The PDK used here is ASAP7 with modified .lib files: the timing, capacitance and power values were changed, while the .lef, .gds and wire RC files are unchanged. All results below are for the modified .lib, and differ from what the original PDK gives.

### config.mk
export PLATFORM = asap7
export DESIGN_NAME = stack_driver
export DESIGN_NICKNAME = d
export VERILOG_FILES = /design/src/rtl/stack_driver_pkg.sv /design/src/rtl/stack_driver_alu.sv /design/src/rtl/stack_driver.sv
export SDC_FILE = /design/constraint.sdc
export NUM_CORES = 1
export LEC_CHECK = 0
export ABC_CLOCK_PERIOD_IN_PS = 380
export BC_NLDM_LIB_FILES = /design/modified/asap7sc7p5t_AO_RVT_FF_nldm_211120.lib /design/modified/asap7sc7p5t_INVBUF_RVT_FF_nldm_220122.lib /design/modified/asap7sc7p5t_OA_RVT_FF_nldm_211120.lib /design/modified/asap7sc7p5t_SIMPLE_RVT_FF_nldm_211120.lib /design/modified/asap7sc7p5t_SEQ_RVT_FF_nldm_220123.lib
export BUFFER_PORTS_ARGS = -buffer_cell BUFx2_ASAP7_75t_R
export CAP_MARGIN = 15
export CORE_MARGIN = 1
export CORE_UTILIZATION = 30
export CORNER = BC
export CTS_CLUSTER_DIAMETER = 8
export DETAILED_ROUTE_END_ITERATION = 8
export PLACE_DENSITY_LB_ADDON = 0.2
export SYNTH_ARGS = -nofsm -noshare
export SYNTH_HDL_FRONTEND = slang
export SYNTH_SLANG_ARGS = --single-unit
### constraint.sdc
# times in ps, capacitances in fF
create_clock -name clk -period 380 [get_ports clk]
set_input_delay 76 -clock clk [delete_from_list [all_inputs] [get_ports clk]]
set_output_delay 76 -clock clk [all_outputs]
set_load 2 [all_outputs]
### src/rtl/stack_driver_pkg.sv
// stack_driver_pkg: shared types and opcode-class helpers for stack_driver.
//   op_e        - 3-bit stack-machine opcode encoding
//   state_e     - sequencing FSM states
//   DW_DEF      - default data width
//   need_ops    - entries an opcode must find on the stack
//   depth_delta - net occupancy change of a completed opcode
package stack_driver_pkg;

    localparam int DW_DEF = 8;

    typedef enum logic [2:0] {
        OP_NOP  = 3'd0,
        OP_PUSH = 3'd1,
        OP_POP  = 3'd2,
        OP_TOS  = 3'd3,
        OP_ADD  = 3'd4,
        OP_SUB  = 3'd5,
        OP_AND  = 3'd6,
        OP_DUP  = 3'd7
    } op_e;

    typedef enum logic [2:0] {
        ST_IDLE,
        ST_PUSH,
        ST_POP_A,
        ST_CAP_A,
        ST_POP_B,
        ST_CAP_B,
        ST_TOS_A,
        ST_PUSH_R
    } state_e;

    function automatic logic is_alu(op_e op);
        return (op == OP_ADD) || (op == OP_SUB) || (op == OP_AND);
    endfunction

    function automatic logic [1:0] need_ops(op_e op);
        case (op)
            OP_POP, OP_TOS, OP_DUP: return 2'd1;
            OP_ADD, OP_SUB, OP_AND: return 2'd2;
            default:                return 2'd0;
        endcase
    endfunction

    function automatic logic signed [1:0] depth_delta(op_e op);
        case (op)
            OP_PUSH, OP_DUP:                return 2'sd1;
            OP_POP, OP_ADD, OP_SUB, OP_AND: return -2'sd1;
            default:                        return 2'sd0;
        endcase
    endfunction

endpackage

### src/rtl/stack_driver_alu.sv
// stack_driver_alu: combinational binary op on the two popped entries.
//   a     - first popped entry (old top)
//   b     - second popped entry
//   op    - opcode; only ADD/SUB/AND produce a result
//   r     - b+a, b-a or b&a, modulo 2^DW
//   carry - carry-out for ADD, borrow (b<a) for SUB, 0 otherwise
module stack_driver_alu
    import stack_driver_pkg::*;
#(
    parameter int DW = DW_DEF
) (
    input  logic [DW-1:0] a,
    input  logic [DW-1:0] b,
    input  op_e           op,
    output logic [DW-1:0] r,
    output logic          carry
);

    always_comb begin
        r     = '0;
        carry = 1'b0;
        case (op)
            OP_ADD:  {carry, r} = {1'b0, b} + {1'b0, a};
            // The extra top bit of a DW+1 wide difference is set exactly when b < a.
            OP_SUB:  {carry, r} = {1'b0, b} - {1'b0, a};
            OP_AND:  r = b & a;
            default: ;
        endcase
    end

endmodule

### src/rtl/stack_driver.sv
// stack_driver: initiator for the 8-bit operand stack. Accepts one opcode per
// valid/ready handshake, issues one-cycle push/pop/tos strobes, captures
// popped data, runs ADD/SUB/AND on the top two entries and tracks occupancy.
//   clk, rst              - clock, synchronous active-high reset
//   op_valid/op_ready     - opcode handshake (ready only while idle)
//   op_code, op_data      - opcode and PUSH immediate
//   stk_din/push/pop/tos  - stack strobes and write data
//   stk_dout              - stack read data, valid the cycle after pop/tos
//   res_valid, res_data   - result pulse and held result
//   depth                 - occupancy 0..DEPTH
//   err_under, err_over   - rejected-op pulses
//   flag_z, flag_c        - ALU flags, only when STACK_DRIVER_FLAGS_EN is defined
module stack_driver
    import stack_driver_pkg::*;
#(
    parameter int DW    = DW_DEF,
    parameter int DEPTH = 32,
    localparam int CW   = $clog2(DEPTH + 1)
) (
    input  logic          clk,
    input  logic          rst,
    input  logic          op_valid,
    input  logic [2:0]    op_code,
    input  logic [DW-1:0] op_data,
    output logic          op_ready,
    output logic [DW-1:0] stk_din,
    output logic          stk_push,
    output logic          stk_pop,
    output logic          stk_tos,
    input  logic [DW-1:0] stk_dout,
    output logic          res_valid,
    output logic [DW-1:0] res_data,
    output logic [CW-1:0] depth,
    output logic          err_under,
    output logic          err_over,
    output logic          flag_z,
    output logic          flag_c
);

    state_e        state_q, state_d;
    op_e           op_q, op_d, op_in;
    logic [DW-1:0] a_q, a_d, alu_r;
    logic          alu_c, accept, under, over;
    logic          push_d, pop_d, tos_d, rv_d, eu_d, eo_d;
    logic [DW-1:0] din_d, rd_d;
    logic [CW-1:0] depth_d;

    assign op_in  = op_e'(op_code);
    assign accept = op_valid && op_ready;
    assign under  = depth < CW'(need_ops(op_in));
    assign over   = (depth_delta(op_in) == 2'sd1) && (depth == CW'(DEPTH));

    stack_driver_alu #(.DW(DW)) u_alu (
        .a     (a_q),
        .b     (stk_dout),
        .op    (op_q),
        .r     (alu_r),
        .carry (alu_c)
    );

    // State and registered outputs
    always_ff @(posedge clk) begin
        if (rst) begin
            state_q   <= ST_IDLE;
            op_q      <= OP_NOP;
            a_q       <= '0;
            op_ready  <= 1'b1;
            stk_din   <= '0;
            stk_push  <= 1'b0;
            stk_pop   <= 1'b0;
            stk_tos   <= 1'b0;
            res_valid <= 1'b0;
            res_data  <= '0;
            depth     <= '0;
            err_under <= 1'b0;
            err_over  <= 1'b0;
        end else begin
            state_q   <= state_d;
            op_q      <= op_d;
            a_q       <= a_d;
            op_ready  <= (state_d == ST_IDLE);
            stk_din   <= din_d;
            stk_push  <= push_d;
            stk_pop   <= pop_d;
            stk_tos   <= tos_d;
            res_valid <= rv_d;
            res_data  <= rd_d;
            depth     <= depth_d;
            err_under <= eu_d;
            err_over  <= eo_d;
        end
    end

    // Next state
    always_comb begin
        state_d = state_q;
        case (state_q)
            ST_IDLE:
                if (accept && !under && !over) begin
                    case (op_in)
                        OP_PUSH:                        state_d = ST_PUSH;
                        OP_POP, OP_ADD, OP_SUB, OP_AND: state_d = ST_POP_A;
                        OP_TOS, OP_DUP:                 state_d = ST_TOS_A;
                        default:                        state_d = ST_IDLE;
                    endcase
                end
            ST_PUSH:  state_d = ST_IDLE;
            ST_POP_A: state_d = ST_CAP_A;
            ST_TOS_A: state_d = ST_CAP_A;
            ST_CAP_A:
                if (is_alu(op_q))         state_d = ST_POP_B;
                else if (op_q == OP_DUP)  state_d = ST_PUSH_R;
                else                      state_d = ST_IDLE;
            ST_POP_B:  state_d = ST_CAP_B;
            ST_CAP_B:  state_d = ST_PUSH_R;
            ST_PUSH_R: state_d = ST_IDLE;
            default:   state_d = ST_IDLE;
        endcase
    end

    // Next values of the registered outputs. A strobe is set on the edge that
    // enters the state in which it must be high.
    always_comb begin
        op_d    = op_q;
        a_d     = a_q;
        push_d  = 1'b0;
        pop_d   = 1'b0;
        tos_d   = 1'b0;
        rv_d    = 1'b0;
        eu_d    = 1'b0;
        eo_d    = 1'b0;
        din_d   = stk_din;
        rd_d    = res_data;
        depth_d = depth;
        case (state_q)
            ST_IDLE:
                if (accept) begin
                    op_d = op_in;
                    if (under)     eu_d = 1'b1;
                    else if (over) eo_d = 1'b1;
                    else begin
                        case (op_in)
                            OP_PUSH: begin
                                push_d = 1'b1;
                                din_d  = op_data;
                            end
                            OP_POP, OP_ADD, OP_SUB, OP_AND: pop_d = 1'b1;
                            OP_TOS, OP_DUP:                 tos_d = 1'b1;
                            default: ;
                        endcase
                    end
                end
            ST_CAP_A: begin
                a_d = stk_dout;
                if (is_alu(op_q)) pop_d = 1'b1;
                else if (op_q == OP_DUP) begin
                    push_d = 1'b1;
                    din_d  = stk_dout;
                end else begin
                    rv_d = 1'b1;
                    rd_d = stk_dout;
                end
            end
            ST_CAP_B: begin
                push_d = 1'b1;
                din_d  = alu_r;
            end
            // stk_din still holds whatever was just pushed (r, or a for DUP).
            ST_PUSH_R: begin
                rv_d = 1'b1;
                rd_d = stk_din;
            end
            default: ;
        endcase
        // Occupancy moves once, on the edge that returns to idle.
        if (state_q != ST_IDLE && state_d == ST_IDLE)
            depth_d = depth + CW'(depth_delta(op_q));
    end

`ifdef STACK_DRIVER_FLAGS_EN
    // Flags latch on the edge into PUSH_R, from the result being pushed.
    always_ff @(posedge clk) begin
        if (rst) begin
            flag_z <= 1'b0;
            flag_c <= 1'b0;
        end else if (state_q == ST_CAP_B) begin
            flag_z <= (alu_r == '0);
            flag_c <= alu_c;
        end
    end
`else
    logic unused_carry;
    assign unused_carry = alu_c;
    assign flag_z = 1'b0;
    assign flag_c = 1'b0;
`endif

endmodule

### asap7_excerpts/config.mk
# From asap7/config.mk (excerpt)
# The design's config.mk overrides what is set with ?=.
export DONT_USE_CELLS          = *x1p*_ASAP7* *xp*_ASAP7*
export DONT_USE_CELLS          += SDF* ICG*
export PLACE_DENSITY ?= 0.60
export MIN_ROUTING_LAYER       ?= M2
export MIN_CLK_ROUTING_LAYER   ?= M4
export MAX_ROUTING_LAYER       ?= M7
### asap7_excerpts/tech.lef
# From asap7/lef/asap7_tech_1x_201209.lef (excerpt)
LAYER M2
  TYPE ROUTING ;
  DIRECTION HORIZONTAL ;
  WIDTH 0.018 ;
  PITCH 0.045 0.036 ;
END M2
LAYER M3
  TYPE ROUTING ;
  DIRECTION VERTICAL ;
  PITCH 0.036 ;
  WIDTH 0.018 ;
END M3
LAYER M4
  TYPE ROUTING ;
  DIRECTION HORIZONTAL ;
  PITCH 0.048 ;
  WIDTH 0.024 ;
END M4
LAYER M5
  TYPE ROUTING ;
  DIRECTION VERTICAL ;
  PITCH 0.048 ;
  WIDTH 0.024 ;
END M5
LAYER M6
  TYPE ROUTING ;
  DIRECTION HORIZONTAL ;
  PITCH 0.064 ;
  WIDTH 0.032 ;
END M6
LAYER M7
  TYPE ROUTING ;
  DIRECTION VERTICAL ;
  PITCH 0.064 ;
  WIDTH 0.032 ;
  TYPE ROUTING ;
  DIRECTION VERTICAL ;
END M7
# From asap7/lef/asap7sc7p5t_28_R_1x_220121a.lef (excerpt)
SITE asap7sc7p5t
  CLASS CORE ;
  SIZE 0.054 BY 0.270 ;
END asap7sc7p5t
### asap7_excerpts/setRC.tcl
# From asap7/setRC.tcl (excerpt)
# kohm/um and fF/um, for estimates until the routed wires are extracted.
set_layer_rc -layer M2 -resistance 4.62311E-02 -capacitance 1.84542E-01
set_layer_rc -layer M3 -resistance 3.63251E-02 -capacitance 1.53955E-01
set_layer_rc -layer M4 -resistance 2.03083E-02 -capacitance 1.89434E-01
set_layer_rc -layer M5 -resistance 1.93005E-02 -capacitance 1.71593E-01
set_layer_rc -layer M6 -resistance 1.18619E-02 -capacitance 1.76146E-01
set_layer_rc -layer M7 -resistance 1.25311E-02 -capacitance 1.47030E-01
set_wire_rc -signal -resistance 3.23151E-02 -capacitance 1.73323E-01
set_wire_rc -clock -resistance 5.13971E-02 -capacitance 1.44549E-01
### asap7_excerpts/modified/cells.lib
/* modified .lib: these are not the original PDK's values */
/* An excerpt, not the whole library; the values are the modified ones that the flow read. It holds,
   for a selection of cell families, the type with the most total area after synthesis of run 1.
   Some cells of the worst setup path after synthesis of run 1 are included. Delay tables are given
   for some arcs of that path, cut to the rows and columns near its slews and loads. Where several
   tables fit an arc's edges, the slowest sets its delay; tables that set no delay on this path are
   left out. Further tables are examples, with their first few index points only. Units and nominal
   conditions, the same in each file, are given once. Everything else is left out. */
/* /design/modified/asap7sc7p5t_AO_RVT_FF_nldm_211120.lib (modified) */
library (asap7sc7p5t_AO_RVT_FF_nldm_211120) {
  delay_model : table_lookup;
  capacitive_load_unit (1,ff);
  leakage_power_unit : "1pW";
  time_unit : "1ps";
  voltage_unit : "1V";
  nom_voltage : 0.77;
  lu_table_template (delay_template_7x7_x1) {
    variable_1 : input_net_transition;
    variable_2 : total_output_net_capacitance;
  }
  power_lut_template (power_template_7x7_x1) {
    variable_1 : input_transition_time;
    variable_2 : total_output_net_capacitance;
  }
  cell (AO211x2_ASAP7_75t_R) {
    area : 0.23328;
    pin (Y) {
      direction : output;
      function : "(A1 * A2) + (B) + (C)";
      timing () {
        related_pin : "A2";
        timing_sense : positive_unate;
        timing_type : combinational;
        cell_fall (delay_template_7x7_x1) {
          index_1 ("5, 10, 20");
          index_2 ("1.44, 2.88");
          values ( \
            "21.3077, 24.3948", \
            "22.6129, 25.6912", \
            "24.7477, 27.8384" \
          );
        }
      }
    }
    pin (A1) {
      direction : input;
      capacitance : 1.02901;
      rise_capacitance : 1.01297;
      fall_capacitance : 1.02901;
    }
    pin (A2) {
      direction : input;
      capacitance : 0.975085;
      rise_capacitance : 0.965824;
      fall_capacitance : 0.975085;
    }
    pin (B) {
      direction : input;
      capacitance : 0.930898;
      rise_capacitance : 0.915122;
      fall_capacitance : 0.930898;
    }
    pin (C) {
      direction : input;
      capacitance : 0.972387;
      rise_capacitance : 0.972387;
      fall_capacitance : 0.970318;
    }
  }
  cell (AO21x1_ASAP7_75t_R) {
    area : 0.08748;
    leakage_power () {
      value : 110.72;
    }
    pin (Y) {
      direction : output;
      function : "(A1 * A2) + (B)";
      internal_power () {
        related_pin : "B";
        when : "(!A1 * !A2)";
        rise_power (power_template_7x7_x1) {
          index_1 ("5, 10, 20");
          index_2 ("0.72, 1.44, 2.88");
          values ( \
            "0.0847028, 0.0886876, 0.0921434", \
            "0.0806358, 0.0839147, 0.0874915", \
            "0.0782544, 0.0812267, 0.0850041" \
          );
        }
      }
    }
    pin (A1) {
      direction : input;
      capacitance : 0.638608;
      rise_capacitance : 0.638608;
      fall_capacitance : 0.629945;
    }
    pin (A2) {
      direction : input;
      capacitance : 0.653198;
      rise_capacitance : 0.653198;
      fall_capacitance : 0.653021;
    }
    pin (B) {
      direction : input;
      capacitance : 0.653497;
      rise_capacitance : 0.645623;
      fall_capacitance : 0.653497;
    }
  }
}
/* /design/modified/asap7sc7p5t_INVBUF_RVT_FF_nldm_220122.lib (modified) */
library (asap7sc7p5t_INVBUF_RVT_FF_nldm_211120) {
  lu_table_template (delay_template_7x7_x1) {
    variable_1 : input_net_transition;
    variable_2 : total_output_net_capacitance;
  }
  cell (BUFx2_ASAP7_75t_R) {
    area : 0.0729;
    leakage_power () {
      value : 149.603;
    }
    pin (Y) {
      direction : output;
      function : "A";
      timing () {
        related_pin : "A";
        timing_sense : positive_unate;
        timing_type : combinational;
        cell_rise (delay_template_7x7_x1) {
          index_1 ("5, 10, 20");
          index_2 ("1.44, 2.88, 5.76");
          values ( \
            "10.7797, 12.7225, 16.1674", \
            "12.075, 14.0128, 17.4598", \
            "14.3705, 16.2962, 19.7345" \
          );
        }
      }
    }
    pin (A) {
      direction : input;
      capacitance : 0.68668;
      rise_capacitance : 0.68668;
      fall_capacitance : 0.68628;
    }
  }
  cell (INVx1_ASAP7_75t_R) {
    area : 0.04374;
    leakage_power () {
      value : 73.0603;
    }
    pin (Y) {
      direction : output;
      function : "!A";
      timing () {
        related_pin : "A";
        timing_sense : negative_unate;
        timing_type : combinational;
        cell_fall (delay_template_7x7_x1) {
          index_1 ("20, 40, 80");
          index_2 ("2.88, 5.76, 11.52");
          values ( \
            "18.2358, 26.9865, 43.733", \
            "23.7418, 34.6074, 51.9518", \
            "30.5067, 45.2462, 67.3544" \
          );
        }
      }
    }
    pin (A) {
      direction : input;
      capacitance : 0.943528;
      rise_capacitance : 0.943476;
      fall_capacitance : 0.943528;
    }
  }
}
/* /design/modified/asap7sc7p5t_OA_RVT_FF_nldm_211120.lib (modified) */
library (asap7sc7p5t_OA_RVT_FF_nldm_211120) {
  lu_table_template (delay_template_7x7_x1) {
    variable_1 : input_net_transition;
    variable_2 : total_output_net_capacitance;
  }
  power_lut_template (power_template_7x7_x1) {
    variable_1 : input_transition_time;
    variable_2 : total_output_net_capacitance;
  }
  cell (OA211x2_ASAP7_75t_R) {
    area : 0.11664;
    leakage_power () {
      value : 140.634;
    }
    pin (Y) {
      direction : output;
      function : "(A1 * B * C) + (A2 * B * C)";
      timing () {
        related_pin : "B";
        timing_sense : positive_unate;
        timing_type : combinational;
        when : "(A1 * A2 * C)";
        cell_fall (delay_template_7x7_x1) {
          index_1 ("10, 20");
          index_2 ("1.44, 2.88");
          values ( \
            "32.3139, 35.7358", \
            "36.0358, 39.4627" \
          );
        }
      }
      internal_power () {
        related_pin : "C";
        when : "(!A1 * A2 * B)";
        rise_power (power_template_7x7_x1) {
          index_1 ("5, 10");
          index_2 ("1.44, 2.88, 5.76");
          values ( \
            "0.241871, 0.248194, 0.257926", \
            "0.239628, 0.245737, 0.255553" \
          );
        }
      }
    }
    pin (A1) {
      direction : input;
      capacitance : 0.703516;
      rise_capacitance : 0.697631;
      fall_capacitance : 0.703516;
    }
    pin (A2) {
      direction : input;
      capacitance : 0.741545;
      rise_capacitance : 0.741087;
      fall_capacitance : 0.741545;
    }
    pin (B) {
      direction : input;
      capacitance : 0.568122;
      rise_capacitance : 0.568122;
      fall_capacitance : 0.559378;
    }
    pin (C) {
      direction : input;
      capacitance : 0.581439;
      rise_capacitance : 0.581439;
      fall_capacitance : 0.570885;
    }
  }
}
/* /design/modified/asap7sc7p5t_SIMPLE_RVT_FF_nldm_211120.lib (modified) */
library (asap7sc7p5t_SIMPLE_RVT_FF_nldm_250407) {
  lu_table_template (delay_template_7x7) {
    variable_1 : input_net_transition;
    variable_2 : total_output_net_capacitance;
  }
  cell (AND3x1_ASAP7_75t_R) {
    area : 0.08748;
    cell_leakage_power : 146.375;
    leakage_power () {
      value : 146.375;
    }
    pin (Y) {
      direction : output;
      function : "(A * B * C)";
      timing () {
        related_pin : "B";
        timing_sense : positive_unate;
        timing_type : combinational;
        cell_fall (delay_template_7x7) {
          index_1 ("20, 40");
          index_2 ("0.72, 1.44");
          values ( \
            "19.41, 21.9391", \
            "24.0964, 26.7186" \
          );
        }
      }
    }
    pin (A) {
      direction : input;
      capacitance : 0.718654;
      rise_capacitance : 0.717664;
      fall_capacitance : 0.718654;
    }
    pin (B) {
      direction : input;
      capacitance : 0.673692;
      rise_capacitance : 0.673692;
      fall_capacitance : 0.661404;
    }
    pin (C) {
      direction : input;
      capacitance : 0.709959;
      rise_capacitance : 0.709959;
      fall_capacitance : 0.696826;
    }
  }
  cell (FAx1_ASAP7_75t_R) {
    area : 0.20412;
    cell_leakage_power : 171.607;
    leakage_power () {
      value : 171.607;
    }
    pin (CON) {
      direction : output;
      function : "(!A * !B) + (!A * !CI) + (!B * !CI)";
      timing () {
        related_pin : "B";
        timing_sense : negative_unate;
        timing_type : combinational;
        when : "(!A * CI)";
        cell_rise (delay_template_7x7) {
          index_1 ("10, 20");
          index_2 ("1.44, 2.88, 5.76");
          values ( \
            "25.0571, 34.4016, 52.7418", \
            "28.7143, 38.126, 56.5702" \
          );
        }
      }
    }
    pin (SN) {
      direction : output;
      function : "(A * B * !CI) + (A * !B * CI) + (!A * B * CI) + (!A * !B * !CI)";
    }
    pin (A) {
      direction : input;
      capacitance : 2.94232;
      rise_capacitance : 2.94232;
      fall_capacitance : 2.93962;
    }
    pin (B) {
      direction : input;
      capacitance : 3.22845;
      rise_capacitance : 3.22374;
      fall_capacitance : 3.22845;
    }
    pin (CI) {
      direction : input;
      capacitance : 2.37786;
      rise_capacitance : 2.37462;
      fall_capacitance : 2.37786;
    }
  }
  cell (NAND2x1_ASAP7_75t_R) {
    area : 0.08748;
    cell_leakage_power : 159.92;
    leakage_power () {
      value : 159.92;
    }
    pin (Y) {
      direction : output;
      function : "(!A) + (!B)";
      timing () {
        related_pin : "A";
        timing_sense : negative_unate;
        timing_type : combinational;
        cell_rise (delay_template_7x7) {
          index_1 ("5, 10");
          index_2 ("0.72, 1.44");
          values ( \
            "7.057, 8.87905", \
            "8.54852, 10.3815" \
          );
        }
      }
    }
    pin (A) {
      direction : input;
      capacitance : 1.0574;
      rise_capacitance : 1.0574;
      fall_capacitance : 1.0244;
    }
    pin (B) {
      direction : input;
      capacitance : 1.05894;
      rise_capacitance : 1.05736;
      fall_capacitance : 1.05894;
    }
  }
  cell (NOR2x1_ASAP7_75t_R) {
    area : 0.08748;
    cell_leakage_power : 95.4156;
    leakage_power () {
      value : 95.4156;
    }
    pin (Y) {
      direction : output;
      function : "(!A * !B)";
      timing () {
        related_pin : "A";
        timing_sense : negative_unate;
        timing_type : combinational;
        cell_rise (delay_template_7x7) {
          index_1 ("5, 10");
          index_2 ("0.72, 1.44");
          values ( \
            "6.38392, 8.16131", \
            "7.53061, 9.36473" \
          );
        }
      }
    }
    pin (A) {
      direction : input;
      capacitance : 1.3618;
      rise_capacitance : 1.31594;
      fall_capacitance : 1.3618;
    }
    pin (B) {
      direction : input;
      capacitance : 1.38024;
      rise_capacitance : 1.38024;
      fall_capacitance : 1.37779;
    }
  }
  cell (OR3x1_ASAP7_75t_R) {
    area : 0.08748;
    cell_leakage_power : 139.789;
    leakage_power () {
      value : 139.789;
    }
    pin (Y) {
      direction : output;
      function : "(A) + (B) + (C)";
      timing () {
        related_pin : "C";
        timing_sense : positive_unate;
        timing_type : combinational;
        cell_rise (delay_template_7x7) {
          index_1 ("20, 40, 80");
          index_2 ("2.88, 5.76");
          values ( \
            "20.0047, 27.3713", \
            "22.9236, 30.3394", \
            "26.67, 34.0342" \
          );
        }
      }
    }
    pin (A) {
      direction : input;
      capacitance : 0.699454;
      rise_capacitance : 0.699454;
      fall_capacitance : 0.69814;
    }
    pin (B) {
      direction : input;
      capacitance : 0.65611;
      rise_capacitance : 0.643562;
      fall_capacitance : 0.65611;
    }
    pin (C) {
      direction : input;
      capacitance : 0.691507;
      rise_capacitance : 0.677484;
      fall_capacitance : 0.691507;
    }
  }
  cell (TIELOx1_ASAP7_75t_R) {
    area : 0.04374;
    cell_leakage_power : 2.57254;
    leakage_power () {
      value : 2.57254;
    }
    pin (L) {
      direction : output;
      function : "0";
    }
  }
  cell (XNOR2x2_ASAP7_75t_R) {
    area : 0.16038;
    cell_leakage_power : 288.663;
    leakage_power () {
      value : 288.663;
    }
    pin (Y) {
      direction : output;
      function : "(A * B) + (!A * !B)";
      timing () {
        related_pin : "B";
        timing_sense : negative_unate;
        timing_type : combinational;
        when : "!A";
        cell_fall (delay_template_7x7) {
          index_1 ("10, 20");
          index_2 ("1.44, 2.88, 5.76");
          values ( \
            "28.8513, 31.7517, 36.5121", \
            "30.9908, 33.8927, 38.6639" \
          );
        }
      }
    }
    pin (A) {
      direction : input;
      capacitance : 1.10388;
      rise_capacitance : 1.09735;
      fall_capacitance : 1.10388;
    }
    pin (B) {
      direction : input;
      capacitance : 1.03463;
      rise_capacitance : 1.03463;
      fall_capacitance : 0.936581;
    }
  }
}
/* /design/modified/asap7sc7p5t_SEQ_RVT_FF_nldm_220123.lib (modified) */
library (asap7sc7p5t_SEQ_RVT_FF_nldm_220123) {
  lu_table_template (delay_template_7x7) {
    variable_1 : input_net_transition;
    variable_2 : total_output_net_capacitance;
  }
  power_lut_template (passive_power_template_7x1) {
    variable_1 : input_transition_time;
  }
  cell (DFFHQNx1_ASAP7_75t_R) {
    area : 0.2916;
    leakage_power () {
      value : 260.708;
    }
    pin (QN) {
      direction : output;
      function : "IQN";
      timing () {
        related_pin : "CLK";
        timing_sense : non_unate;
        timing_type : rising_edge;
        cell_fall (delay_template_7x7) {
          index_1 ("5, 10");
          index_2 ("2.88, 5.76");
          values ( \
            "40.7342, 49.417", \
            "42.2331, 50.9149" \
          );
        }
      }
    }
    pin (CLK) {
      direction : input;
      capacitance : 0.642072;
      rise_capacitance : 0.636462;
      fall_capacitance : 0.642072;
      internal_power () {
        when : "(!D * !QN)";
        fall_power (passive_power_template_7x1) {
          index_1 ("5, 10, 20");
          values ( \
            "0.846728, 0.839893, 0.83381" \
          );
        }
      }
    }
    pin (D) {
      direction : input;
      capacitance : 0.76426;
      rise_capacitance : 0.76426;
      fall_capacitance : 0.761685;
    }
    ff (IQN,IQNN) {
      clocked_on : "CLK";
      next_state : "!D";
    }
  }
}
The following results are with the modified .lib, not the original.
# Yosys cells after proc, flatten, opt, wreduce, memory -nomap -nowiden
# Index checks and enable logic that the tools add are counted.
[totals]
inputBits = 22
reg_bits = 43
[op_classes]
addsub = 3
n_reduce_logical = 29
n_bitwise = 3
muxes = 39
magnitude_cmp = 1
n_eq_ne = 29
[ops]
columns = ["operator", "count"]
rows = [
  ["$mux 8", 8],
  ["$pmux 8 s3", 2],
  ["$eq 3x3->1 const B", 12],
  ["$pmux 3 s6", 1],
  ["$mux 1", 16],
  ["$pmux 8 s2", 1],
  ["$eq 3x2->1 const B", 5],
  ["$ne 2x2->1 const B", 7],
  ["$pmux 2 s2", 3],
  ["$reduce_or 4->1", 3],
  ["$reduce_or 2->1", 5],
  ["$eq 3x1->1 const B", 3],
  ["$mux 3", 3],
  ["$pmux 3 s3", 1],
  ["$reduce_or 3->1", 3],
  ["$add 8x8->8", 1],
  ["$and 8x8->8", 1],
  ["$sub 8x8->8", 1],
  ["$reduce_and 7->1", 1],
  ["$add 6x6->6", 1],
  ["$eq 6x6->1 const B", 1],
  ["$logic_not 3->1", 2],
  ["$lt 6x2->1", 1],
  ["$reduce_bool 3->1", 2],
  ["other kinds (12)", 20],
]

# Depth between registers and ports, before layout
# Gate-level depths: netlist of run 1.
[logic_depth]
depth_word = 13
depth_mapped = 13
mapped_depth_nobuf = 13

# By module
# Synthesis of run 1 repeated with hierarchy kept, for this count alone.
[unflattened]
hier_cells = 415
hier_area_um2 = 49.135
[by_module_without_submodules]
columns = ["module", "instances", "cells_each", "seq_area_each_um2", "area_each_um2"]
rows = [
  ["stack_driver", 1, 296, 12.539, 36.231],
  ["stack_driver_alu", 1, 119, 0.000, 12.903],
]

# Least setup slack after synthesis of run 1
# Ideal clock, no wire load.
[synth_timing]
kind = "register to register"
start = "register op_q[1]"
end = "register stk_din[4]"
arrival_ps = 386.1
slack_ps = -17.1
stages_incl_launch_ff = 14
path_buffers = 0
period_less_slack_ps = 397.1
setup_time_ps = 11.0
cell_sequence = "DFFHQNx1 > INVx3 > OR3x1 > AND2x2 > XNOR2x2 > FAx1 > INVx1 > AND3x1 > AO211x2 > OA211x2 > AOI21x1 > XNOR2x2 > AO221x1 > OA211x2"
[synth_between]
elab_chain_cells = 5
elab_cells_between_ends = 11
classes_between = "6 x eq/ne; 2 x mux; 3 x reduce/logical"
[synth_lines]
columns = ["element", "line", "rtl"]
rows = [
  ["from (decl)", "stack_driver.sv:41", "op_e op_q, op_d, op_in;"],
  ["from (signal assigned)", "stack_driver.sv:79", "op_q <= op_d;"],
  ["$eq 3x3->1", "--", ""],
  ["$logic_or 1x1->1 (2 in series)", "stack_driver_pkg.sv:34", "return (op == OP_ADD) || (op == OP_SUB) || (op == OP_AND);"],
  ["$ne 2x2->1 (no source line)", "--", ""],
  ["$reduce_and 7->1 (no source line)", "--", ""],
  ["to (signal assigned)", "stack_driver.sv:82", "stk_din <= din_d;"],
  ["to (decl)", "stack_driver.sv:26", "output logic [DW-1:0] stk_din,"],
]
# Several ways; a longest one is shown, not always the timed one.
# A chain may end at the register's enable or synchronous reset.

# Worst setup path after layout of run 1
[layout_timing]
start = "register op_q[1]"
end = "register depth[5]"
[layout_between]
elab_chain_cells = 7
elab_cells_between_ends = 18
classes_between = "1 x add/sub; 6 x eq/ne; 5 x mux; 6 x reduce/logical"
[layout_lines]
columns = ["element", "line", "rtl"]
rows = [
  ["branches (longest 7 deep; another with $add 6x6->6)", "--", ""],
  ["to (signal assigned)", "stack_driver.sv:88", "depth <= depth_d;"],
  ["to (decl)", "stack_driver.sv:33", "output logic [CW-1:0] depth,"],
]
# Several ways; the timed one is not identified. The select of a mux whose other input is x is not followed.

# Cells and area after synthesis of run 1, for the excerpt's cell types
[synth_cells_by_type]
columns = ["lib_cell", "count", "total_area_um2"]
rows = [
  ["DFFHQNx1", 43, 12.539],
  ["OA211x2", 31, 3.616],
  ["AO21x1", 30, 2.624],
  ["INVx1", 52, 2.274],
  ["NAND2x1", 26, 2.274],
  ["AND3x1", 23, 2.012],
  ["NOR2x1", 21, 1.837],
  ["XNOR2x2", 11, 1.764],
  ["BUFx2", 19, 1.385],
  ["OR3x1", 13, 1.137],
  ["AO211x2", 4, 0.933],
  ["FAx1", 4, 0.816],
  ["TIELOx1", 1, 0.044],
  ["types not in the excerpt (29)", 116, 13.530],
  ["all cells", 394, 46.787],
]

# Slew, load and delay along the worst setup path after synthesis of run 1
# Ideal clock, no wire load.
[synth_path_start]
kind = "register to register"
launch_clk_at_ps = 0.0
[synth_path_arcs]
columns = ["lib_cell", "pins", "edges", "in_slew_ps", "load_fF", "arc_delay_ps", "t_out_ps"]
rows = [
  ["DFFHQNx1", "CLK to QN", "rise to fall", 0.0, 4.03, 42.7, 42.7],
  ["INVx3", "A to Y", "fall to rise", 29.5, 6.03, 19.6, 62.3],
  ["OR3x1", "C to Y", "rise to rise", 24.2, 5.01, 26.1, 88.4],
  ["AND2x2", "B to Y", "rise to rise", 30.5, 1.03, 25.4, 113.7],
  ["XNOR2x2", "B to Y", "rise to fall", 10.1, 3.23, 32.3, 146.1],
  ["FAx1", "B to CON", "fall to rise", 14.6, 2.32, 32.5, 178.6],
  ["INVx1", "A to Y", "rise to fall", 52.5, 4.06, 30.8, 209.4],
  ["AND3x1", "B to Y", "fall to fall", 39.1, 0.98, 24.8, 234.2],
  ["AO211x2", "A2 to Y", "fall to fall", 10.5, 1.12, 22.0, 256.2],
  ["OA211x2", "C to Y", "fall to fall", 8.8, 1.28, 33.3, 289.5],
  ["AOI21x1", "B to Y", "fall to rise", 12.9, 1.03, 13.2, 302.7],
  ["XNOR2x2", "B to Y", "rise to fall", 19.2, 0.59, 29.1, 331.8],
  ["AO221x1", "B1 to Y", "fall to fall", 7.3, 0.56, 23.5, 355.3],
  ["OA211x2", "B to Y", "fall to fall", 10.2, 0.76, 30.8, 386.1],
]
[synth_path_end]
arrival_ps = 386.1
required_time_ps = 369.0
slack_ps = -17.1

The following results are with the modified .lib, not the original.
==> results of run 1 <==
[cell usage in the layout, fill, tap and decap left out, drive strengths merged]
master	instances
AOI211	3
INV	62
FA	4
AOI21	6
AO32	17
TIELO	2
NAND2	26
AO221	4
OR2	5
XNOR2	16
DFFHQN	43
OR3	13
OA33	3
AND2	17
OR5	1
BUF	71
AND4	12
AND3	23
NOR2	21
OA21	5
XOR2	4
AO31	2
AO211	4
OR4	6
NAND3	2
OAI22	1
AO22	1
OAI21	5
AOI221	1
AO21	31
OA211	31
[metal layers]
| metal | part of all wire | vias up | GRT usage | routed length [microns] |
|---|---|---|---|---|
| M5 | 0.028 | 0 | 0.0187 | 30 |
| M4 | 0.083 | 34 | 0.0164 | 88 |
| M3 | 0.46 | 193 | 0.116 | 487 |
| M2 | 0.43 | 1964 | 0.149 | 449 |
| M6 | 0 | 0 | 0 | 0 |
| M1 | - | 1458 | - | - |
| M7 | 0 | - | 0 | 0 |
[how the worst max path moves through the flow]
stage | start | to | depth (start not counted)
after floorplan | op_q[1] | stk_din[4] | 13
after global placement | op_q[1] | depth[5] | 12
after detailed placement | op_q[1] | depth[5] | 12
after CTS | op_q[1] | depth[5] | 12
after global routing | op_q[1] | depth[5] | 12
final | op_q[1] | depth[5] | 12
[power by group through the flow]
stage / combinational (mW) / clock [mW] / sequential [mW]
global placement: 0.410 / 0 / 0.301
CTS: 0.412 / 0.116 / 0.293
floorplan: 0.348 / 0 / 0.298
detailed placement: 0.411 / 0 / 0.301
finish: 0.410 / 0.114 / 0.293
global route: 0.430 / 0.121 / 0.295
[layout make-up]
cell class / count / area, sq um
tap: 90 / 2.62
tie: 2 / 0.0875
clock buffer: 5 / 0.510
fill: 757 / 97.8
clock inverter: 3 / 0.219
timing repair buffer: 66 / 5.04
sequential: 43 / 12.5
inverter: 59 / 2.73
multi-input combinational: 264 / 29.3
[state kept, by name, indices dropped and copies added (netlist names)]
| name | cells |
|---|---|
| err_under | 1 |
| stk_tos | 1 |
| stk_din | 8 |
| res_valid | 1 |
| stk_push | 1 |
| state_q | 3 |
| op_q | 3 |
| a_q | 8 |
| res_data | 8 |
| depth | 6 |
| op_ready | 1 |
| err_over | 1 |
| stk_pop | 1 |
[worst max-delay path, cell delays in order (launching register included)]
cell and delay (ps):
DFFHQNx1 48, BUFx3 22, NAND2x1 17, NAND2x1 16, INVx1 21, FAx1 51, FAx1 45, OR5x1 38
INVx1 10, OA21x2 19, AND3x1 24, XNOR2x2 25, AND2x2 18
[kinds of logic after synthesis]
family,count (synthesis)
AO/OA/AOI/OAI,114
adder cells (fa/ha/maj),4
other,1
buffers and inverters,86
XOR/XNOR,20
flip-flops,43
AND/OR/NAND/NOR,126
[per-stage QoR]
step	TNS, ps	hold WS [ps]	cells	cell area [sq um]
finish	0	54.2	532	53.1
floorplan	-9.53	52.2	395	46.8
detailed placement	0	54.0	524	52.3
global placement	0	53.9	524	52.3
global route	0	55.8	532	53.1
CTS	0	54.4	532	53.1
[cell usage after synthesis, types with 2 or more instances]
master,n
INVx1,52
DFFHQNx1,43
OA211x2,31
AO21x1,30
NAND2x1,26
AND3x1,23
NOR2x1,21
BUFx2,19
AO32x1,17
AND2x2,15
OR3x1,13
XNOR2x2,11
AND4x1,8
AOI21x1,6
BUFx3,6
OR4x1,6
INVx2,5
OA21x2,5
OAI21x1,5
XNOR2x1,5
AND4x2,4
AO211x2,4
AO221x1,4
FAx1,4
OR2x2,4
XOR2x2,4
AOI211x1,3
OA33x2,3
AND2x4,2
AO31x2,2
NAND3x1,2
==> results.py, run 1 <==
metrics = {
    "critical_path": {
        "r2r_cells": 12,
        "critPathMaxFanout": 11,
        "rrSetupSlack_ps": 15,
        "r2r_end": "depth[5]",
        "arrival_ps": 396,
        "timing.rr.start": "op_q[1]",
        "cp-start-kind": "flop",
        "worstSetupPathType": "reg2reg",
        "crit_path_end_kind": "flop",
        "required_ps": 411,
    },
    "layout": {
        "fin_nets": 467,
        "fin_util": 0.352,
        "diodes": 0,
        "area_delta_synth_final_pct": 13.4,
        "layout-drive-gt1-share": 0.382,
    },
    "detailed_routing": {
        "wl_per_cell_microns": 1.98,
        "drcViolationCount": 0,
        "finalWirelength_microns": 1060,
        "drt-initial-drc-count": 62,
        "ant_nets": 0,
        "vias": 3649,
        "dr.pass1.iters": 4,
        "viasPerCell": 6.86,
    },
    "hold_path": {
        "hold_start": "stk_din[3]",
        "hp-class": "reg2reg",
        "whs_path_depth": 2,
        "min_delay_worst_endpoint": "stk_din[3]",
    },
    "floorplanning": {
        "die_h_microns": 14.5,
        "dieArea_sq_um": 210,
        "io_pins": 53,
        "coreArea_sq_um": 151,
        "die_x_microns": 14.5,
        "num_rows": 45,
        "start_util": 0.310,
    },
    "clock_network": {
        "insertion_delay_ps": 39,
        "cts_made_buffers": 5,
        "post-cts-setup-buffer-count": 0,
        "cts.hold.buffers_added": 0,
        "cts.clk_slew.worst_paths_ps": 21,
        "cts_resized": 0,
        "h-tree-depth": 2,
        "clock_path_buffers": 2,
        "cts_root_buf": "BUFx4",
        "cts.sinks": 43,
        "cts_tree": "done",
    },
    "sta": {
        "min_period_ps": 365,
        "fin_skew_ps": 3.68,
        "relSlewSlack": 0.568,
        "hold_violations": 0,
        "fin_crit_sh": 0.960,
        "worst_pin_slew_ps": 138,
        "report.final.slew_viol_count": 0,
        "setup_violations": 0,
        "max_freq_mhz": 2740,
        "rsz0062_at_grt": "no",
        "fin_ws_ps": 15.2,
    },
    "synthesis": {
        "ys_warn_count": 1,
        "synth_seq_cells": 43,
        "syn_inst": 394,
        "synth_area_sq_um": 46.8,
        "synth-seq-area-share": 0.268,
        "synth_top_area_frac": 0.268,
        "synthAdderAreaFrac": 0.0175,
        "synth_compound_area_frac": 0.289,
        "ys_top_cells_by_area": "DFFHQNx1 (27%), OA211x2 (7.7%), AO21x1 (5.6%), INVx1 (4.9%), NAND2x1 (4.9%)",
        "synth.largest_area_cell": "DFFHQNx1",
        "synth.distinct_cells": 42,
        "synth_xor_area_frac": 0.0701,
        "synth_comb_area_leader": "compound AO/OA/AOI/OAI gates",
        "synth-simple-area-share": 0.249,
        "avgSynthCellArea_sq_um": 0.119,
        "synth_top_flop_cell": "DFFHQNx1",
        "async_flop_share": 0,
    },
    "power": {
        "cellInternalPower_mw": 0.464,
        "swShare": 0.432,
        "switching_power_mw": 0.353,
        "p_leak_nw": 60.4,
        "p_seq_frac": 0.359,
        "combPwrFrac": 0.502,
        "p_total_mw": 0.817,
        "p_clk_frac": 0.139,
        "power_density_nw_per_um2": 15400,
        "max-vdd-ir-drop_mv": 3.17,
    },
    "global_routing": {
        "grt-ovfl-total": 0,
        "first_global_vias": 3438,
        "grt_max_degree": 22,
        "grt_pass1_wl_microns": 1690,
        "grt_usage": 0.0617,
    },
    "placement": {
        "place_hpwl_microns": 791,
        "port_buffers": 50,
        "gp_congestion": 0.586,
        "detailedPlace.worstSlack_ps": 13.1,
    },
    "run": {
        "maxCapViolCount": 0,
    },
    "run_status": {
        "status": "complete, no violations",
    },
}
No activity file was read; power rests on OpenSTA's default activity.
==> run 2: changes to the inputs <==
--- a/config.mk
+++ b/config.mk
@@ -15,6 +15,7 @@
 export CTS_CLUSTER_DIAMETER = 8
 export DETAILED_ROUTE_END_ITERATION = 8
 export PLACE_DENSITY_LB_ADDON = 0.2
+export SETUP_SLACK_MARGIN = 50.0
 export SYNTH_ARGS = -nofsm -noshare
 export SYNTH_HDL_FRONTEND = slang
 export SYNTH_SLANG_ARGS = --single-unit
The following results are with the modified .lib, not the original.
==> results.py, run 2 (synthesis results as in run 1) <==
metrics = {
    "global_routing": {
        "grt-ovfl-total": 0,
        "grt_usage": 0.0601,
        "grt_pass1_wl_microns": 1620,
        "first_global_vias": 3272,
        "grt_max_degree": 20,
    },
    "clock_network": {
        "cts_tree": "done",
        "clock_path_buffers": 2,
        "h-tree-depth": 2,
        "cts.hold.buffers_added": 0,
        "cts_made_buffers": 5,
        "insertion_delay_ps": 38,
        "cts.sinks": 43,
        "cts.clk_slew.worst_paths_ps": 20,
        "cts_root_buf": "BUFx4",
    },
    "floorplanning": {
        "io_pins": 53,
        "dieArea_sq_um": 210,
        "num_rows": 45,
        "coreArea_sq_um": 151,
        "start_util": 0.310,
        "die_h_microns": 14.5,
        "die_x_microns": 14.5,
    },
    "critical_path": {
        "crit_path_end_kind": "flop",
        "required_ps": 417,
        "worstSetupPathType": "reg2reg",
        "cp-start-kind": "flop",
        "arrival_ps": 390,
        "critPathMaxFanout": 2,
    },
    "sta": {
        "fin_skew_ps": 2.91,
        "min_period_ps": 353,
        "hold_violations": 0,
        "rsz0062_at_grt": "yes",
        "finalSetupTns_ps": 0,
        "report.final.slew_viol_count": 0,
        "max_freq_mhz": 2840,
        "timing.hold.ws_ps": 53.9,
        "worst_pin_slew_ps": 138,
        "relSlewSlack": 0.568,
        "fin_crit_sh": 0.928,
        "setup_violations": 0,
    },
    "power": {
        "p_leak_nw": 63.5,
        "combPwrFrac": 0.501,
        "swShare": 0.406,
        "switching_power_mw": 0.358,
        "cellInternalPower_mw": 0.523,
        "power_density_nw_per_um2": 16100,
        "p_clk_frac": 0.166,
        "max-vdd-ir-drop_mv": 4.18,
        "p_seq_frac": 0.333,
    },
    "detailed_routing": {
        "vias": 3686,
        "viasPerCell": 6.80,
        "ant_nets": 0,
        "dr.pass1.iters": 4,
        "drt-initial-drc-count": 87,
        "drcViolationCount": 0,
        "finalWirelength_microns": 1040,
        "wl_per_cell_microns": 1.93,
    },
    "run_status": {
        "status": "complete, no violations",
    },
    "placement": {
        "gp_congestion": 0.564,
        "place_hpwl_microns": 784,
        "port_buffers": 50,
    },
    "layout": {
        "reg.largest.list": "a_q x8, res_data x8, stk_din x8",
        "final_cell_mix": "INVx1 (51), BUFx2 (51), DFFHQNx1 (43)",
        "diodes": 0,
        "area_delta_synth_final_pct": 16.8,
        "fin_nets": 477,
        "layout-drive-gt1-share": 0.405,
    },
    "hold_path": {
        "hp-class": "reg2reg",
    },
    "run": {
        "maxCapViolCount": 0,
    },
}
[run 2: path summary, 6_finish.rpt]
check / startpoint / end / slack [ps] / cells past startpoint
worst min register to register: stk_din[3] / stk_din[3] / 54 / 2
worst max register to register: op_q[1] / stk_din[4] / 27 / 13
worst max-delay path: op_q[1] / stk_din[4] / 27 / 13
worst min-delay path: stk_din[3] / stk_din[3] / 54 / 2
[run 2: per-layer routing]
metal,wire [microns],track usage,vias to the layer above
M1,-,-,1477
M2,449,0.148,1994
M3,469,0.109,185
M4,87,0.0157,30
M5,37,0.0206,0
M6,0,0,0
M7,0,0,-
[run 2: worst max-delay path, cell delays in order (launching register included)]
cell      delay, ps
DFFHQNx1         48
INVx3             9
OR3x2            25
AND2x4           18
XNOR2x2          24
FAx1             31
INVx1            20
AND3x1           23
AO211x2          23
OA211x2          32
AOI21x1          13
XNOR2x2          29
AO221x1          24
OA211x2          31
[run 2: layout make-up]
type	count	area [sq um]
Clock buffer	7	1.02
Clock inverter	1	0.0583
Fill cell	760	96.2
Inverter	59	2.74
Multi-Input combinational cell	264	29.6
Sequential cell	43	12.5
Tap cell	90	2.62
Tie cell	2	0.0875
Timing Repair Buffer	76	5.98
[run 2: stage by stage]
stage / cells / area (sq um) / power (mW) / utilization / setup WS (ps)
finish: 542 / 54.7 / 0.881 / 0.362 / 27.3
global route: 542 / 54.7 / 0.909 / 0.362 / 19.7
CTS: 535 / 54.0 / 0.864 / 0.358 / 29.5
detailed placement: 523 / 52.4 / 0.710 / 0.347 / 17.9
global placement: 523 / 52.4 / 0.711 / 0.347 / 23.2
floorplan: 395 / 47.0 / 0.648 / - / -8.94
[run 2: power groups by stage]
stage | registers [mW] | clock network [mW] | logic, mW
6_report | 0.293 | 0.146 | 0.441
5_1_grt | 0.295 | 0.153 | 0.461
4_1_cts | 0.293 | 0.149 | 0.422
3_5_place_dp | 0.302 | 0 | 0.408
3_3_place_gp | 0.302 | 0 | 0.409
2_1_floorplan | 0.298 | 0 | 0.350
[run 2: repair_timing]
action / 4_1_cts / 5_1_grt
endpoints found under the hold margin: 0 / 0
cloned: 0 / 0
setup endpoints to repair: 6 / 8
setup buffers: 4 / 7
pin swaps: 12 / 10
resized for setup: 3 / 1
==> run 3: changes to the inputs <==
--- a/config.mk
+++ b/config.mk
@@ -15,6 +15,7 @@
 export CTS_CLUSTER_DIAMETER = 8
 export DETAILED_ROUTE_END_ITERATION = 8
 export PLACE_DENSITY_LB_ADDON = 0.2
+export REMOVE_ABC_BUFFERS = 1
 export SETUP_SLACK_MARGIN = 50.0
 export SYNTH_ARGS = -nofsm -noshare
 export SYNTH_HDL_FRONTEND = slang
The following results are with the modified .lib, not the original.
==> results.py, run 3 (synthesis results as in run 1) <==
metrics = {
    "run_status": {
        "status": "complete, no violations",
    },
    "hold_path": {
        "hold_start": "stk_din[3]",
        "hp-class": "reg2reg",
        "whs_path_depth": 2,
        "min_delay_worst_endpoint": "stk_din[3]",
    },
    "detailed_routing": {
        "finalWirelength_microns": 1030,
        "wl_m2_microns": 429,
        "dr.pass1.iters": 4,
        "drt-initial-drc-count": 81,
        "drcViolationCount": 0,
        "ant_nets": 0,
        "viasPerCell": 6.83,
        "dr_wl_m4_microns": 78,
        "wl_per_cell_microns": 1.91,
        "vias": 3677,
        "m3_length_microns": 482,
    },
    "power": {
        "p_leak_nw": 62.4,
        "max-vdd-ir-drop_mv": 3.80,
        "power_density_nw_per_um2": 15400,
        "p_total_mw": 0.831,
    },
    "placement": {
        "placed_area_sq_um": 52.2,
        "place_hpwl_microns": 787,
        "detailedPlace.worstSlack_ps": -9.22,
        "port_buffers": 50,
        "gp_congestion": 0.579,
    },
    "floorplanning": {
        "num_rows": 45,
        "coreArea_sq_um": 151,
        "io_pins": 53,
        "start_util": 0.310,
        "dieArea_sq_um": 210,
        "die_h_microns": 14.5,
        "die_x_microns": 14.5,
    },
    "global_routing": {
        "grt_max_degree": 25,
        "grt_pass1_wl_microns": 1630,
        "first_global_vias": 3336,
        "grt-ovfl-total": 0,
        "grt_usage": 0.0600,
    },
    "clock_network": {
        "cts.sinks": 43,
        "cts_made_buffers": 5,
        "h-tree-depth": 2,
        "cts_root_buf": "BUFx4",
        "cts_tree": "done",
        "cts.hold.buffers_added": 0,
        "cts.clk_slew.worst_paths_ps": 19,
        "insertion_delay_ps": 38,
        "clock_path_buffers": 2,
    },
    "layout": {
        "fin_nets": 473,
        "final_cell_mix": "BUFx2 (52), INVx1 (51), DFFHQNx1 (43)",
        "reg.largest.list": "a_q x8, res_data x8, stk_din x8",
        "postLayoutCellArea_sq_um": 53.9,
        "final_common_cell": "BUFx2",
        "area_delta_synth_final_pct": 15.3,
        "diodes": 0,
        "layout-drive-gt1-share": 0.400,
        "fillers": 763,
    },
    "sta": {
        "rsz0062_at_grt": "yes",
        "hold_violations": 0,
        "relSlewSlack": 0.573,
        "finalSetupTns_ps": 0,
        "fin_skew_ps": 2.82,
        "max_freq_mhz": 2810,
        "report.final.slew_viol_count": 0,
        "min_period_ps": 356,
        "setup_violations": 0,
        "fin_crit_sh": 0.937,
        "worst_pin_slew_ps": 137,
        "fin_ws_ps": 23.8,
    },
    "critical_path": {
        "crit_chain": "INVx3, OR3x1, AND2x2, XNOR2x2, FAx1, INVx1, AND3x1, AO211x2, OA211x2, AOI21x1, XNOR2x2, AO221x1, OA211x2",
        "arrival_ps": 394,
        "critPathMaxFanout": 2,
        "r2r_cells": 13,
        "rrSetupSlack_ps": 24,
        "worstSetupPathType": "reg2reg",
        "cpMaxStageDelayCell": "DFFHQNx1",
        "required_ps": 417,
        "crit_path_end_kind": "flop",
        "timing.rr.start": "op_q[1]",
        "r2r_end": "stk_din[4]",
        "cp-start-kind": "flop",
        "crit_path_max_incr_delay_ps": 48,
    },
    "run": {
        "maxCapViolCount": 0,
    },
}
run 3: cell count changes in the layout (fill, tap and decap cells not counted):
cell / before / now
AND2x2: 14 / 15
AND2x4: 3 / 2
BUFx2: 51 / 52
BUFx24: 1 / 0
BUFx3: 25 / 21
INVx2: 7 / 6
INVx3: 1 / 2
NAND2x1: 24 / 23
NAND2x2: 2 / 3
OR3x1: 12 / 13
OR3x2: 1 / 0
run 3: worst max-delay path by stage:
stage                       start    endpoint  depth (start not counted)  slack (ps)
after global routing      op_q[1]  stk_din[4]                         13          16
after floorplan           op_q[1]  stk_din[4]                         13         -48
after detailed placement  op_q[2]    depth[5]                         13          -9
after global placement    op_q[1]    depth[5]                         12          -5
final                     op_q[1]  stk_din[4]                         13          24
after CTS                 op_q[1]  stk_din[4]                         13          24
run 3: layout make-up:
type,instances,area (sq um),share of cell area
clock inverters,1,0.0583,0.00108
flip-flops and latches,43,12.5,0.232
clock buffers,7,0.656,0.0122
inverters,59,2.76,0.0511
well taps,90,2.62,0.0486
repair buffers,72,5.63,0.104
tie cells,2,0.0875,0.00162
multi-input cells,264,29.6,0.549
run 3: worst max-delay path, delay by kind of cell, from the launching register on:
family	cells	cell delay (ps)
fa+ha+maj	1	33
buf+inv	2	30
flops	1	48
simple gates	3	68
compound gates	5	123
xor+xnor	2	53
run 3: power by group:
part | switching, mW | internal, mW | total, mW
Sequential | 0.0363 | 0.257 | 0.293
Clock | 0.0678 | 0.0406 | 0.108
Combinational | 0.246 | 0.183 | 0.429
Total | 0.351 | 0.480 | 0.831
run 3: timing repair:
item / in CTS / in global routing
setup buffers: 3 / 4
endpoints found under the setup margin: 7 / 7
resized for setup: 0 / 9
pin swaps: 8 / 16
run 3: through the flow:
stage,util,hold WS [ps],std cells
CTS,0.353,54.5,534
finish,0.357,54.5,538
global route,0.357,56.2,538
detailed placement,0.346,54.2,523
global placement,0.346,54.0,523
floorplan,-,52.3,368
run 3: routing by layer:
| metal | track usage | share of wire |
|---|---|---|
| M6 | 0 | 0 |
| M2 | 0.141 | 0.42 |
| M5 | 0.0216 | 0.035 |
| M4 | 0.0153 | 0.076 |
| M7 | 0 | 0 |
| M3 | 0.115 | 0.47 |
